<file path="config.mk">
export PLATFORM = asap7
export DESIGN_NAME = alu_op_sequencer
export DESIGN_NICKNAME = d
export VERILOG_FILES = /design/src/rtl/alu_op_sequencer.sv
export SDC_FILE = /design/constraint.sdc
export NUM_CORES = 1
export LEC_CHECK = 0
export BUFFER_PORTS_ARGS = -buffer_cell BUFx4_ASAP7_75t_R
export CAP_MARGIN = 25
export CORE_MARGIN = 1.2
export CORE_UTILIZATION = 25
export CORNER = TC
export DETAILED_ROUTE_END_ITERATION = 8
export HOLD_SLACK_MARGIN = 15.0
export MAX_ROUTING_LAYER = M5
export SLEW_MARGIN = 5
export SYNTH_ARGS = -nofsm -noshare
export SYNTH_HDL_FRONTEND = slang
export SYNTH_SLANG_ARGS = --single-unit
</file>
<file path="constraint.sdc">
# times in ps, capacitances in fF
create_clock -name clk -period 241 [get_ports clk]
set_input_delay 12.05 -clock clk [delete_from_list [all_inputs] [get_ports clk]]
set_output_delay 12.05 -clock clk [all_outputs]
set_load 10 [all_outputs]
</file>
<file path="src/rtl/alu_op_sequencer.sv">
// Initiator for the 2-bit ALU: registers each command onto A/B/S, captures O one
// cycle later and queues {select, result} in a first-word fall-through FIFO.
module alu_op_sequencer #(
    parameter int DEPTH = 4,
    parameter int CNT_W = 8
) (
    input  logic             clk,
    input  logic             rst_n,
    input  logic             cmd_valid,
    output logic             cmd_ready,
    input  logic [1:0]       cmd_a,
    input  logic [1:0]       cmd_b,
    input  logic [1:0]       cmd_sel,
    output logic [1:0]       alu_a,
    output logic [1:0]       alu_b,
    output logic [1:0]       alu_s,
    input  logic [3:0]       alu_o,
    output logic             res_valid,
    input  logic             res_ready,
    output logic [3:0]       res_data,
    output logic [1:0]       res_sel,
    output logic             busy,
    output logic [CNT_W-1:0] done_cnt
);

    localparam int PTR_W = $clog2(DEPTH);
    localparam logic [PTR_W:0] FULL = (PTR_W+1)'(DEPTH);

    typedef enum logic {IDLE, CAPT} state_t;
    state_t state, state_nxt;

    logic [5:0]       mem [DEPTH];
    logic [PTR_W-1:0] wr_ptr, rd_ptr;
    logic [PTR_W:0]   count;
    logic             accept, push, pop;

    always_ff @(posedge clk or negedge rst_n) begin
        if (!rst_n) state <= IDLE;
        else        state <= state_nxt;
    end

    // cmd_ready depends only on registered state, so a pop shows up one cycle later
    always_comb begin
        state_nxt = state;
        cmd_ready = 1'b0;
        busy      = 1'b0;
        case (state)
            IDLE: begin
                cmd_ready = (count < FULL);
                if (cmd_valid && (count < FULL)) state_nxt = CAPT;
            end
            CAPT: begin
                busy      = 1'b1;
                state_nxt = IDLE;
            end
            default: state_nxt = IDLE;
        endcase
    end

    assign accept    = cmd_valid && cmd_ready;
    assign push      = (state == CAPT);
    assign res_valid = (count != '0);
    assign pop       = res_valid && res_ready;
    assign res_data  = mem[rd_ptr][3:0];
    assign res_sel   = mem[rd_ptr][5:4];

    always_ff @(posedge clk or negedge rst_n) begin
        if (!rst_n) begin
            alu_a    <= '0;
            alu_b    <= '0;
            alu_s    <= '0;
            wr_ptr   <= '0;
            rd_ptr   <= '0;
            count    <= '0;
            done_cnt <= '0;
            for (int i = 0; i < DEPTH; i++) mem[i] <= '0;
        end else begin
            if (accept) begin
                alu_a <= cmd_a;
                alu_b <= cmd_b;
                alu_s <= cmd_sel;
            end
            // Only one command is ever in flight, so a push cannot find the FIFO full
            if (push) begin
                mem[wr_ptr] <= {alu_s, alu_o};
                wr_ptr      <= wr_ptr + PTR_W'(1);
                done_cnt    <= done_cnt + CNT_W'(1);
            end
            if (pop) rd_ptr <= rd_ptr + PTR_W'(1);
            case ({push, pop})
                2'b10:   count <= count + (PTR_W+1)'(1);
                2'b01:   count <= count - (PTR_W+1)'(1);
                default: count <= count;
            endcase
        end
    end

endmodule
</file>
# Word level (Yosys, flattened, before mapping)
# Index checks and enable logic that the tools add are counted.
# classes
addsub,5
order_cmp,4
n_eq_ne,2
muxes,11
bitwise,3
reduce_logical,6
# ops
operator,count
bitwise mux 24 bit,1
two-way mux 6 bit,3
binary-select mux 6 bit (select 2 bit),1
demux 6 bit (select 2 bit),1
adder 8 x 1 -> 8 bit (second input constant),1
greater-or-equal comparator 3 bit (second input constant),2
inverter 2 -> 3 bit,2
one-hot mux 3 bit (2 select lines),1
adder 2 x 1 -> 2 bit (second input constant),2
logical AND 1 bit,4
adder 3 x 1 -> 3 bit (second input constant),1
< comparator 3 x 1 -> 1 bit (second input constant),1
< comparator 3 bit (second input constant),1
two-way mux 1 bit,3
nonzero test 3 bit,1
subtractor 3 x 1 -> 3 bit (second input constant),1
equality test 2 x 1 -> 1 bit (second input constant),1
equality test 2 bit (second input constant),1
one-hot mux 1 bit (2 select lines),1
nonzero test 2 bit,1
inverter 1 bit,1
# word_totals
ff_bits,46
wordCells,43

# Depth between registers and ports, before layout
# Gate-level depths: netlist (run 1).
# logic_depth
word_depth,6
mapped_depth,5
ltp_nobuf,3

# Worst setup path before layout (run 1)
# OpenSTA, ideal clock, no wires.
# synth_path
path_kind,reg2reg
start,register count[0]
end,register count[0]
t_arrival_ps,218.8
path_slack_ps,13.7
stages_incl_launch_ff,5
n_path_buf,1
synth_period_minus_slack_ps,227.3
path_cell_list,DFFASRHQNx1 -> BUFx2 -> NAND3x1 -> AND2x2 -> XNOR2x2
# synth_between
elab_chain_len,4
# synth_rtl
element,line,text
start: declaration,34,logic [PTR_W:0] count;
start signal: assignment,91,2'b10: count <= count + (PTR_W+1)'(1);
start signal: assignment,92,2'b01: count <= count - (PTR_W+1)'(1);
start signal: assignment,93,default: count <= count;
nonzero test 3 bit *,62,assign res_valid = (count != '0);
via res_valid,18,"output logic res_valid,"
logical AND 1 bit *,63,assign pop = res_valid && res_ready;
equality test 2 x 1 -> 1 bit / equality test 2 bit (equally long branches),90,"case ({push, pop})"
one-hot mux 3 bit (2 select lines) / nonzero test 2 bit (equally long branches),--,
# Mark *: on every way through the listed nets, which the timed path passes. The rest lies on a longest branch.
# A chain may end at the register's enable or synchronous reset.

# Worst setup path after layout (run 1)
# layout_path
start,register rd_ptr[0]
end,output res_data[2]
# layout_between
elab_chain_len,4
# layout_rtl
element,line,text
start: declaration,33,"logic [PTR_W-1:0] wr_ptr, rd_ptr;"
start signal: assignment,89,if (pop) rd_ptr <= rd_ptr + PTR_W'(1);
inverter 2 -> 3 bit (implied by the code),64,assign res_data = mem[rd_ptr][3:0];
binary-select mux 6 bit (select 2 bit),64,
two-way mux 6 bit (2 in a row),--,
end: declaration,20,"output logic [3:0] res_data,"
# Every way passes these cells. The select of a mux whose other input is x is not followed.

==> results by group, run 1 <==
Outcome
  • Status: complete, but fails checks
  • Failing checks: negative setup slack

STA
  • Relative max-transition margin: 32.18%
  • Fmax achieved: 3736 MHz
  • Worst Hold Slack: 20.48 ps
  • Fin crit share: 111.1%
  • TNS Setup: -150.8 ps
  • RSZ-0062 raised after global routing: true
  • Final clock skew: 3.220 ps
  • Period minus WS final: 267.7 ps
  • Final worst slack: -26.67 ps
  • Slew Limit Fails: 0
  • Slew @ Worst Pin: 217.0 ps
  • Finish-stage setup viols: 6
  • Endpoints failing hold: 0

Critical path
  • R2R cell count: 6
  • Crit path kind: reg2out
  • Critical path startpoint category: register
  • Crit path required time: 229 ps
  • R2r setup slk: 10 ps
  • RR Endpoint: mem[1]
  • CP arrival: 256 ps
  • Crit path to: res_data[2]
  • Crit path from: rd_ptr[0]
  • Worst Path Max Fanout: 24
  • Crit. End Element: output pin
  • R2r startpoint: push

Final layout
  • Share of cells above drive strength 1: 35.73%
  • Antenna cells: 0
  • Fin cells: 445
  • Layout area overhead: 35.15%
  • Post-layout util: 35.13%
  • Nets: 374

GRT
  • Number of global-route vias before repair: 2,400
  • Total track usage: 6.016%
  • Gr ovfl total: 0
  • Global-route wire length before repair: 1175 um
  • Largest net degree at the start of global routing: 47

Power and ir drop
  • Total Power: 1.405 mW
  • Pwr/cell area: 30,390 nW/um2
  • Static Leak: 31.43 nW
  • VDD IR-drop max: 6516 uV

Clock network
  • CTS tree: done
  • Clk buf depth: 2
  • H-tree Lvls: 2
  • Num CTS Buffers: 5
  • Root buffer selected by CTS: BUFx4
  • Worst-Skew Late Latency: 57 ps
  • Sink Count: 46
  • Worst-path clk slew: 26 ps

Synth
  • Post-synthesis sequential area ratio: 50.96%
  • Synth area leader: DFFASRHQNx1
  • Syn avg cell area: 0.1438 um2
  • Synth cell types: 25
  • Ranking of synthesized cells by area: DFFASRHQNx1 51%, AO21x1 6.1%, INVx1 5.4%, NAND2x1 4.1%, OA21x2 3.9%
  • Synth warn: 1
  • Mapped Cells: 238
  • #FFs+latches synth: 46
  • Top-area cell type share of the netlist area: 50.96%
  • Post-synthesis cell area: 34.22 um2

Hold path
  • Hold crit path type: in2reg

Routing
  • ANT nets after route: 0
  • DRT Pass-1 Iters: 4
  • Drt wl/cell: 1.607 um
  • WL M4: 62 um
  • Vias: 2,446
  • WL M2: 298 um
  • Post-Route WL: 715 um
  • Max Used Layer: M5
  • Initial DRC Count: 88
  • Vias per std cell: 5.497
  • Residual DRC: 0
  • M3 routed WL: 342 um

Placed design
  • Number of cells after detailed placement: 400
  • Post-DP HPWL: 496.9 um
  • Final GP Congestion: 0.5738
  • PortBufs: 36

Die
  • Cell Rows: 42
  • I/O pin count: 37
  • Die width: 14.10 um
  • Die Y: 14.10 um
  • Core region area: 131.7 um2
  • Starting Density: 25.99%
  • Die ar.: 198.8 um2

Run
  • Max cap viols: 0
==> critical path, cell delays in order (launching register included) <==
cell	delay (ps)
DFFASRHQNx1	62
BUFx6f	31
NAND2x1	13
OA211x2	36
AO21x1	25
BUFx6f	24
==> what timing repair did <==
action                     CTS  global route
setup endpoints to repair    8             7
gates resized for setup     14             2
hold endpoints to repair    74             1
hold buffers                31             1
gates cloned                 1             0
setup buffers                2             2
==> layout make-up <==
cell class | instances | area [um2]
fill | 652 | 85.41
sequential | 46 | 17.44
multi-input combinational | 134 | 13.59
timing repair buffer | 85 | 7.961
tap | 84 | 2.449
tie | 46 | 2.012
inverter | 42 | 1.837
clock buffer | 8 | 0.9623
==> cells in the mapped netlist <==
cell         instances
TIEHIx1              1
OR2x2                2
AO21x1              24
XNOR2x2              8
AND4x1               6
AND2x2               4
BUFx2                8
AND5x1               1
NAND2x1             16
BUFx3                5
OA211x2              7
BUFx6f               2
NOR2x1              11
AOI21x1              4
DFFASRHQNx1         46
XOR2x2               2
NAND3x1              1
OR5x1                1
OA21x2              13
OR4x1                8
AND3x1              12
OAI21x1              4
OR3x1                8
XNOR2x1              2
INVx1               42
==> cell families after synthesis <==
family	synth area share, %
and+or+nand+nor	18.88
DFF	50.96
AOI/OAI and AO/OA	15.13
xor gates and xnor gates	5.709
buffers and inverters	9.203
other	0.1278
==> per-stage QoR <==
| stage | setup slack, ps | area [um2] |
|---|---|---|
| 4_1_cts | -27.74 | 45.94 |
| 3_5_place_dp | 19.39 | 42.17 |
| 5_1_grt | -35.98 | 46.25 |
| 6_report | -26.67 | 46.25 |
| 3_3_place_gp | 20.48 | 42.17 |
| 2_1_floorplan | 13.70 | 36.19 |
==> registers in the layout, indices dropped and copies added, names as in the netlist <==
signal	flops
done_cnt	8
mem	24
push	1
count	3
wr_ptr	2
alu_s	2
alu_b	2
alu_a	2
rd_ptr	2
==> worst min-delay path by stage <==
stage	startpoint	to	slack, ps	depth (start not counted)
floorplan	rst_n	alu_a[0]	-9	0
detailed placement	rst_n	alu_a[0]	38	1
CTS	cmd_sel[1]	alu_s[1]	15	4
global placement	rst_n	alu_a[0]	38	1
finish	cmd_valid	push	20	3
global route	alu_o[2]	mem[2]	20	4
==> layout by cell type, fill, tap and decap left out, types with 6 or more instances in the layout <==
master / Yosys / routed
DFFASRHQNx1: 46 / 46
NOR2x1: 11 / 11
NAND2x1: 16 / 16
OR4x1: 8 / 8
AO21x1: 24 / 24
TIEHIx1: 1 / 46
BUFx4: 0 / 34
OR3x1: 8 / 8
BUFx6f: 2 / 10
AND4x1: 6 / 6
OA211x2: 7 / 7
XNOR2x2: 8 / 8
INVx1: 42 / 42
AND3x1: 12 / 12
OA21x2: 13 / 13
BUFx2: 8 / 34
BUFx3: 5 / 13
==> power by group <==
group	internal, mW	leakage, nW	switching (mW)	total (mW)
Clock	0.0729	1.21	0.0707	0.144
Combinational	0.366	22.2	0.456	0.822
Sequential	0.358	8.06	0.0812	0.440
==> metal layers <==
metal | GRT usage (%) | vias to the layer above
M7 | - | -
M6 | - | 0
M5 | 0.8633 | 0
M4 | 1.471 | 12
M3 | 9.101 | 118
M2 | 11.01 | 1352
M1 | - | 964
Power figures use the tool's default switching activity.
==> run 2, diff against run 1 <==
--- a/config.mk
+++ b/config.mk
@@ -17,3 +17,4 @@
 export SYNTH_ARGS = -nofsm -noshare
 export SYNTH_HDL_FRONTEND = slang
 export SYNTH_SLANG_ARGS = --single-unit
+export TNS_END_PERCENT = 50
==> run 2 against run 1 <==
  * The flow still finishes with violations (negative setup slack)
  * Sequential cell count unchanged
  * Via count decreased by 0.94%
  * Power fell by 0.37%
  * Hold slack better by 3.0 ps
  * Highest routed layer unchanged
==> results by group, run 2 (same netlist as run 1, synthesis figures left out) <==
Outcome
  • Status: complete, but fails checks
  • Failing checks: negative setup slack

GRT
  • Grt M3 use: 8.992%
  • GR M2 Demand/Resource: 10.88%
  • Global-route wire length before repair: 1158 um
  • Number of global-route vias before repair: 2,405
  • Gr ovfl total: 0
  • Largest net degree at the start of global routing: 47
  • Routing usage on M4: 1.391%
  • GRT busiest layer: M2
  • Total track usage: 5.933%

Clock network
  • Clk buf depth: 2
  • Worst-Skew Late Latency: 57 ps
  • Sink Count: 46
  • Num CTS Buffers: 5
  • Worst-path clk slew: 25 ps
  • H-tree Lvls: 2
  • Root buffer selected by CTS: BUFx4
  • CTS tree: done
  • Setup bufs post-CTS: 0

Die
  • Die width: 14.10 um
  • I/O pin count: 37
  • Core region area: 131.7 um2
  • Starting Density: 25.99%
  • Cell Rows: 42
  • Die Y: 14.10 um
  • Die ar.: 198.8 um2

Critical path
  • Worst Path Max Fanout: 24
  • Largest stage delay, worst path: 62 ps
  • Worst-path cell chain: BUFx10, NAND2x1, OA211x2, AO21x1, BUFx6f
  • Critical path startpoint category: register
  • Crit path kind: reg2out
  • CP arrival: 255 ps
  • Crit path required time: 229 ps
  • Crit. End Element: output pin
  • Slowest library cell on the worst path: DFFASRHQNx1

Final layout
  • Area of the multi-input gates: 13.60 um2
  • Final instance area: 46.13 um2
  • Max reg flops: 24
  • Layout area overhead: 34.81%
  • Antenna cells: 0
  • Most flops, register: mem
  • Largest registers: mem: 24 flops, done_cnt: 8 flops, count: 3 flops
  • Most frequent cells in the layout: 46 x DFFASRHQNx1, 46 x TIEHIx1, 41 x INVx1, 34 x BUFx2, 33 x BUFx4
  • Fin cells: 441
  • Register Area: 17.44 um2
  • Share of cells above drive strength 1: 35.57%
  • Nets: 370
  • Layout fillers: 632

STA
  • Slew Limit Fails: 0
  • Slew @ Worst Pin: 211.4 ps
  • Finish-stage setup viols: 6
  • Endpoints failing hold: 0
  • Period minus WS final: 266.6 ps
  • TNS Setup: -144.0 ps
  • RSZ-0062 raised after global routing: true
  • Fmax achieved: 3751 MHz
  • Worst Hold Slack: 23.46 ps
  • Fin crit share: 110.6%
  • Relative max-transition margin: 33.95%
  • Final worst slack: -25.63 ps
  • Final clock skew: 3.062 ps

Routing
  • ANT nets after route: 0
  • Initial DRC Count: 71
  • Residual DRC: 0
  • Vias per std cell: 5.494
  • Drt wl/cell: 1.599 um
  • DRT Pass-1 Iters: 3
  • Post-Route WL: 705 um
  • Vias: 2,423

Power and ir drop
  • Static Leak: 31.39 nW
  • Total Power: 1.400 mW
  • VDD IR-drop max: 6476 uV
  • Pwr/cell area: 30,350 nW/um2

Placed design
  • Placed inst area: 42.17 um2
  • Post-DP HPWL: 496.9 um
  • Number of cells after detailed placement: 400
  • Final GP Congestion: 0.5738
  • PortBufs: 36

Hold path
  • Hold crit path type: in2reg

Run
  • Max cap viols: 0
## run 2: cell types whose count changed in the layout (fill, tap and decap cells not counted), sizes merged
cell | before | now
BUF | 93 | 89
## run 2: repair_timing
item | CTS | global route
hold endpoints to repair | 74 | 2
hold buffers | 31 | 2
gates resized for setup | 17 | 4
pin swaps | 2 | 0
setup endpoints to repair | 8 | 9
## run 2: final cells by class
cell class / instances / share of cell area, %
clock buffers: 8 / 2.086
inverters: 42 / 4.046
multi-input cells: 134 / 29.49
flip-flops and latches: 46 / 37.80
well taps: 84 / 5.310
tie cells: 46 / 4.362
repair buffers: 81 / 16.91
## run 2: worst max-delay path: cells and delay by family (launching register included)
kind | cells | cell delay, ps
AO/OA/AOI/OAI | 2 | 63
flip-flops | 1 | 62
AND/OR/NAND/NOR | 1 | 11
buffers and inverters | 2 | 56
## run 2: final timing paths
kind	start	end	slack, ps	cells after the start
max	rd_ptr[0]	res_sel[1]	-26	5
min	alu_o[2]	mem[2]	23	4
max reg2reg	push	mem[1]	14	5
min reg2reg	mem[17]	mem[17]	57	1
max in group asynchronous	rst_n	mem[19]	167	3
min in group asynchronous	rst_n	alu_a[0]	25	3
## run 2: per-stage QoR
step,util [%],worst slack [ps]
after floorplan,-,13.70
final,35.04,-25.63
after CTS,34.77,-27.73
after global placement,32.03,20.48
after global routing,35.04,-34.18
after detailed placement,32.03,19.39
## run 2: power by group
group / leakage [nW] / switching [mW] / internal, mW
logic: 22.1 / 0.450 / 0.363
clock network: 1.21 / 0.0699 / 0.0729
registers: 8.06 / 0.0867 / 0.358
## run 2: layer usage
layer	share of wire [%]	routed length (um)
M2	42	296
M5	1.7	12
M3	48	338
M4	8.1	57
M7	0	0
M6	0	0
==> run 3, diff against run 2 <==
==> constraint.sdc (replaced) <==
# times in ps, capacitances in fF
create_clock -name clk -period 230 [get_ports clk]
set_input_delay 11.5 -clock clk [delete_from_list [all_inputs] [get_ports clk]]
set_output_delay 11.5 -clock clk [all_outputs]
set_load 10 [all_outputs]
==> run 3 against run 2 <==
  * The flow still finishes with violations (negative setup slack)
  * First-iteration DRC count fell by 14%
  * Clock-buffer cell count fell by 1
  * Clock skew fell by 0.33 ps
  * Global-route usage barely moved
  * Critical path depth did not move
  * Combinational power rose by 6.5%
  * Sequential power rose by 4.5%
  * Worst setup slack got worse by 9.0 ps
  * Register-to-register slack got worse by 7 ps
  * Hold slack got worse by 7.9 ps
==> results by group, run 3 (same netlist as run 1, synthesis figures left out) <==
STA
  • Fin crit share: 115.1%
  • Final worst slack: -34.63 ps
  • Endpoints failing hold: 0
  • Slew @ Worst Pin: 215.2 ps
  • Fmax achieved: 3779 MHz
  • TNS Setup: -197.7 ps
  • Worst Hold Slack: 15.57 ps
  • Period minus WS final: 264.6 ps
  • Slew Limit Fails: 0
  • Final clock skew: 2.732 ps
  • Finish-stage setup viols: 7
  • RSZ-0062 raised after global routing: true
  • Relative max-transition margin: 32.75%

Clock network
  • Sink Count: 46
  • H-tree Lvls: 2
  • Worst-path clk slew: 25 ps
  • CTS tree: done
  • Worst-Skew Late Latency: 56 ps
  • Root buffer selected by CTS: BUFx4
  • Num CTS Buffers: 5
  • Clk buf depth: 2

Routing
  • Vias per std cell: 5.610
  • Post-Route WL: 721 um
  • Initial DRC Count: 61
  • Residual DRC: 0
  • Drt wl/cell: 1.624 um
  • DRT Pass-1 Iters: 3
  • ANT nets after route: 0
  • Vias: 2,491

GRT
  • Routing usage on M4: 1.673%
  • Global-route wire length before repair: 1146 um
  • Gr ovfl total: 0
  • Largest net degree at the start of global routing: 47
  • GR M2 Demand/Resource: 10.50%
  • Total track usage: 5.906%
  • Number of global-route vias before repair: 2,351
  • GRT busiest layer: M2
  • Grt M3 use: 9.039%

Final layout
  • Layout area overhead: 34.85%
  • Area of the multi-input gates: 13.59 um2
  • Register Area: 17.44 um2
  • Most frequent cells in the layout: 46 x DFFASRHQNx1, 46 x TIEHIx1, 40 x INVx1, 36 x BUFx2, 32 x BUFx4
  • Largest registers: mem: 24 flops, done_cnt: 8 flops, count: 3 flops
  • Fin cells: 444
  • Layout fillers: 630
  • Nets: 374
  • Max reg flops: 24
  • Antenna cells: 0
  • Most flops, register: mem
  • Share of cells above drive strength 1: 36.11%

Die
  • Die Y: 14.10 um
  • Cell Rows: 42
  • Die ar.: 198.8 um2
  • Core region area: 131.7 um2
  • Die width: 14.10 um
  • Starting Density: 25.99%
  • I/O pin count: 37

Placed design
  • Final GP Congestion: 0.5855
  • Pre-CTS WS: 14.45 ps
  • PortBufs: 36
  • Number of cells after detailed placement: 401
  • Post-DP HPWL: 504.8 um

Power and ir drop
  • Switching share of total power: 43.88%
  • Clock network fraction of total power: 8.2%
  • Power share of the combinational group: 59.7%
  • Static Leak: 31.30 nW
  • Pwr/cell area: 31,400 nW/um2
  • Cell Int Power: 0.8131 mW
  • Total Power: 1.449 mW
  • VDD IR-drop max: 6120 uV
  • Sequential share of power: 32.1%
  • Sw Pwr: 0.6358 mW

Critical path
  • Worst Path Max Fanout: 24
  • R2r setup slk: 7 ps
  • Crit path required time: 219 ps
  • Crit path kind: reg2out
  • R2r startpoint: push
  • RR Endpoint: count[1]
  • Crit. End Element: output pin
  • R2R cell count: 5
  • Critical path startpoint category: register
  • CP arrival: 253 ps

Run
  • Max cap viols: 0

Outcome
  • Status: complete, but fails checks
  • Failing checks: negative setup slack

Hold path
  • Hold_sp: alu_o[2]
  • Worst hold stages: 4
  • Hold crit path type: in2reg
  • Hold path endpoint: mem[20]
==> run 3: timing repair <==
| action | 4_1_cts | 5_1_grt |
|---|---|---|
| endpoints found under the setup margin | 9 | 14 |
| hold buffers | 31 | 1 |
| gates resized for setup | 21 | 2 |
| cloned | 0 | 2 |
| pin swaps | 2 | 2 |
| setup buffers | 0 | 3 |
| endpoints found under the hold margin | 70 | 1 |
==> run 3: worst max-delay path, stage by stage, from the launching register on <==
cell	delay [ps]
DFFASRHQNx1	61
BUFx10	31
NAND2x1	12
OA211x2	35
AO21x1	26
BUFx6f	24
==> run 3: final cells by class <==
class / instances / share of cell area [%]
multi-input cells: 134 / 29.45
inverters: 42 / 4.076
repair buffers: 85 / 17.60
well taps: 84 / 5.308
clock buffers: 7 / 1.422
tie cells: 46 / 4.360
flip-flops and latches: 46 / 37.79
==> run 3: power groups by stage <==
stage	sequential [mW]	combinational [mW]	clock, mW
after floorplan	0.449	0.653	0
after global placement	0.470	0.807	0
after detailed placement	0.471	0.811	0
after CTS	0.465	0.863	0.121
after global routing	0.474	0.898	0.128
final	0.465	0.865	0.119
==> run 3: per-stage QoR <==
step,area (um2),util (%)
floorplan,36.19,-
global placement,42.25,32.09
detailed placement,42.25,32.09
CTS,45.74,34.74
global route,46.15,35.05
finish,46.15,35.05
==> run 3: worst max path at each step <==
stage                         start           to  slack (ps)  cells after the start
after floorplan            count[0]     count[0]           3                      4
after global placement         push       mem[3]          19                      5
after detailed placement       push      mem[12]          14                      4
after CTS                 rd_ptr[0]  res_data[0]         -35                      5
after global routing      rd_ptr[0]  res_data[0]         -40                      5
final                     rd_ptr[0]  res_data[0]         -35                      5
==> run 3: routing by layer <==
layer | vias up | routed length, um
M1 | 963 | -
M2 | 1383 | 304
M3 | 131 | 342
M4 | 14 | 64
M5 | 0 | 10
M6 | 0 | 0
M7 | - | 0
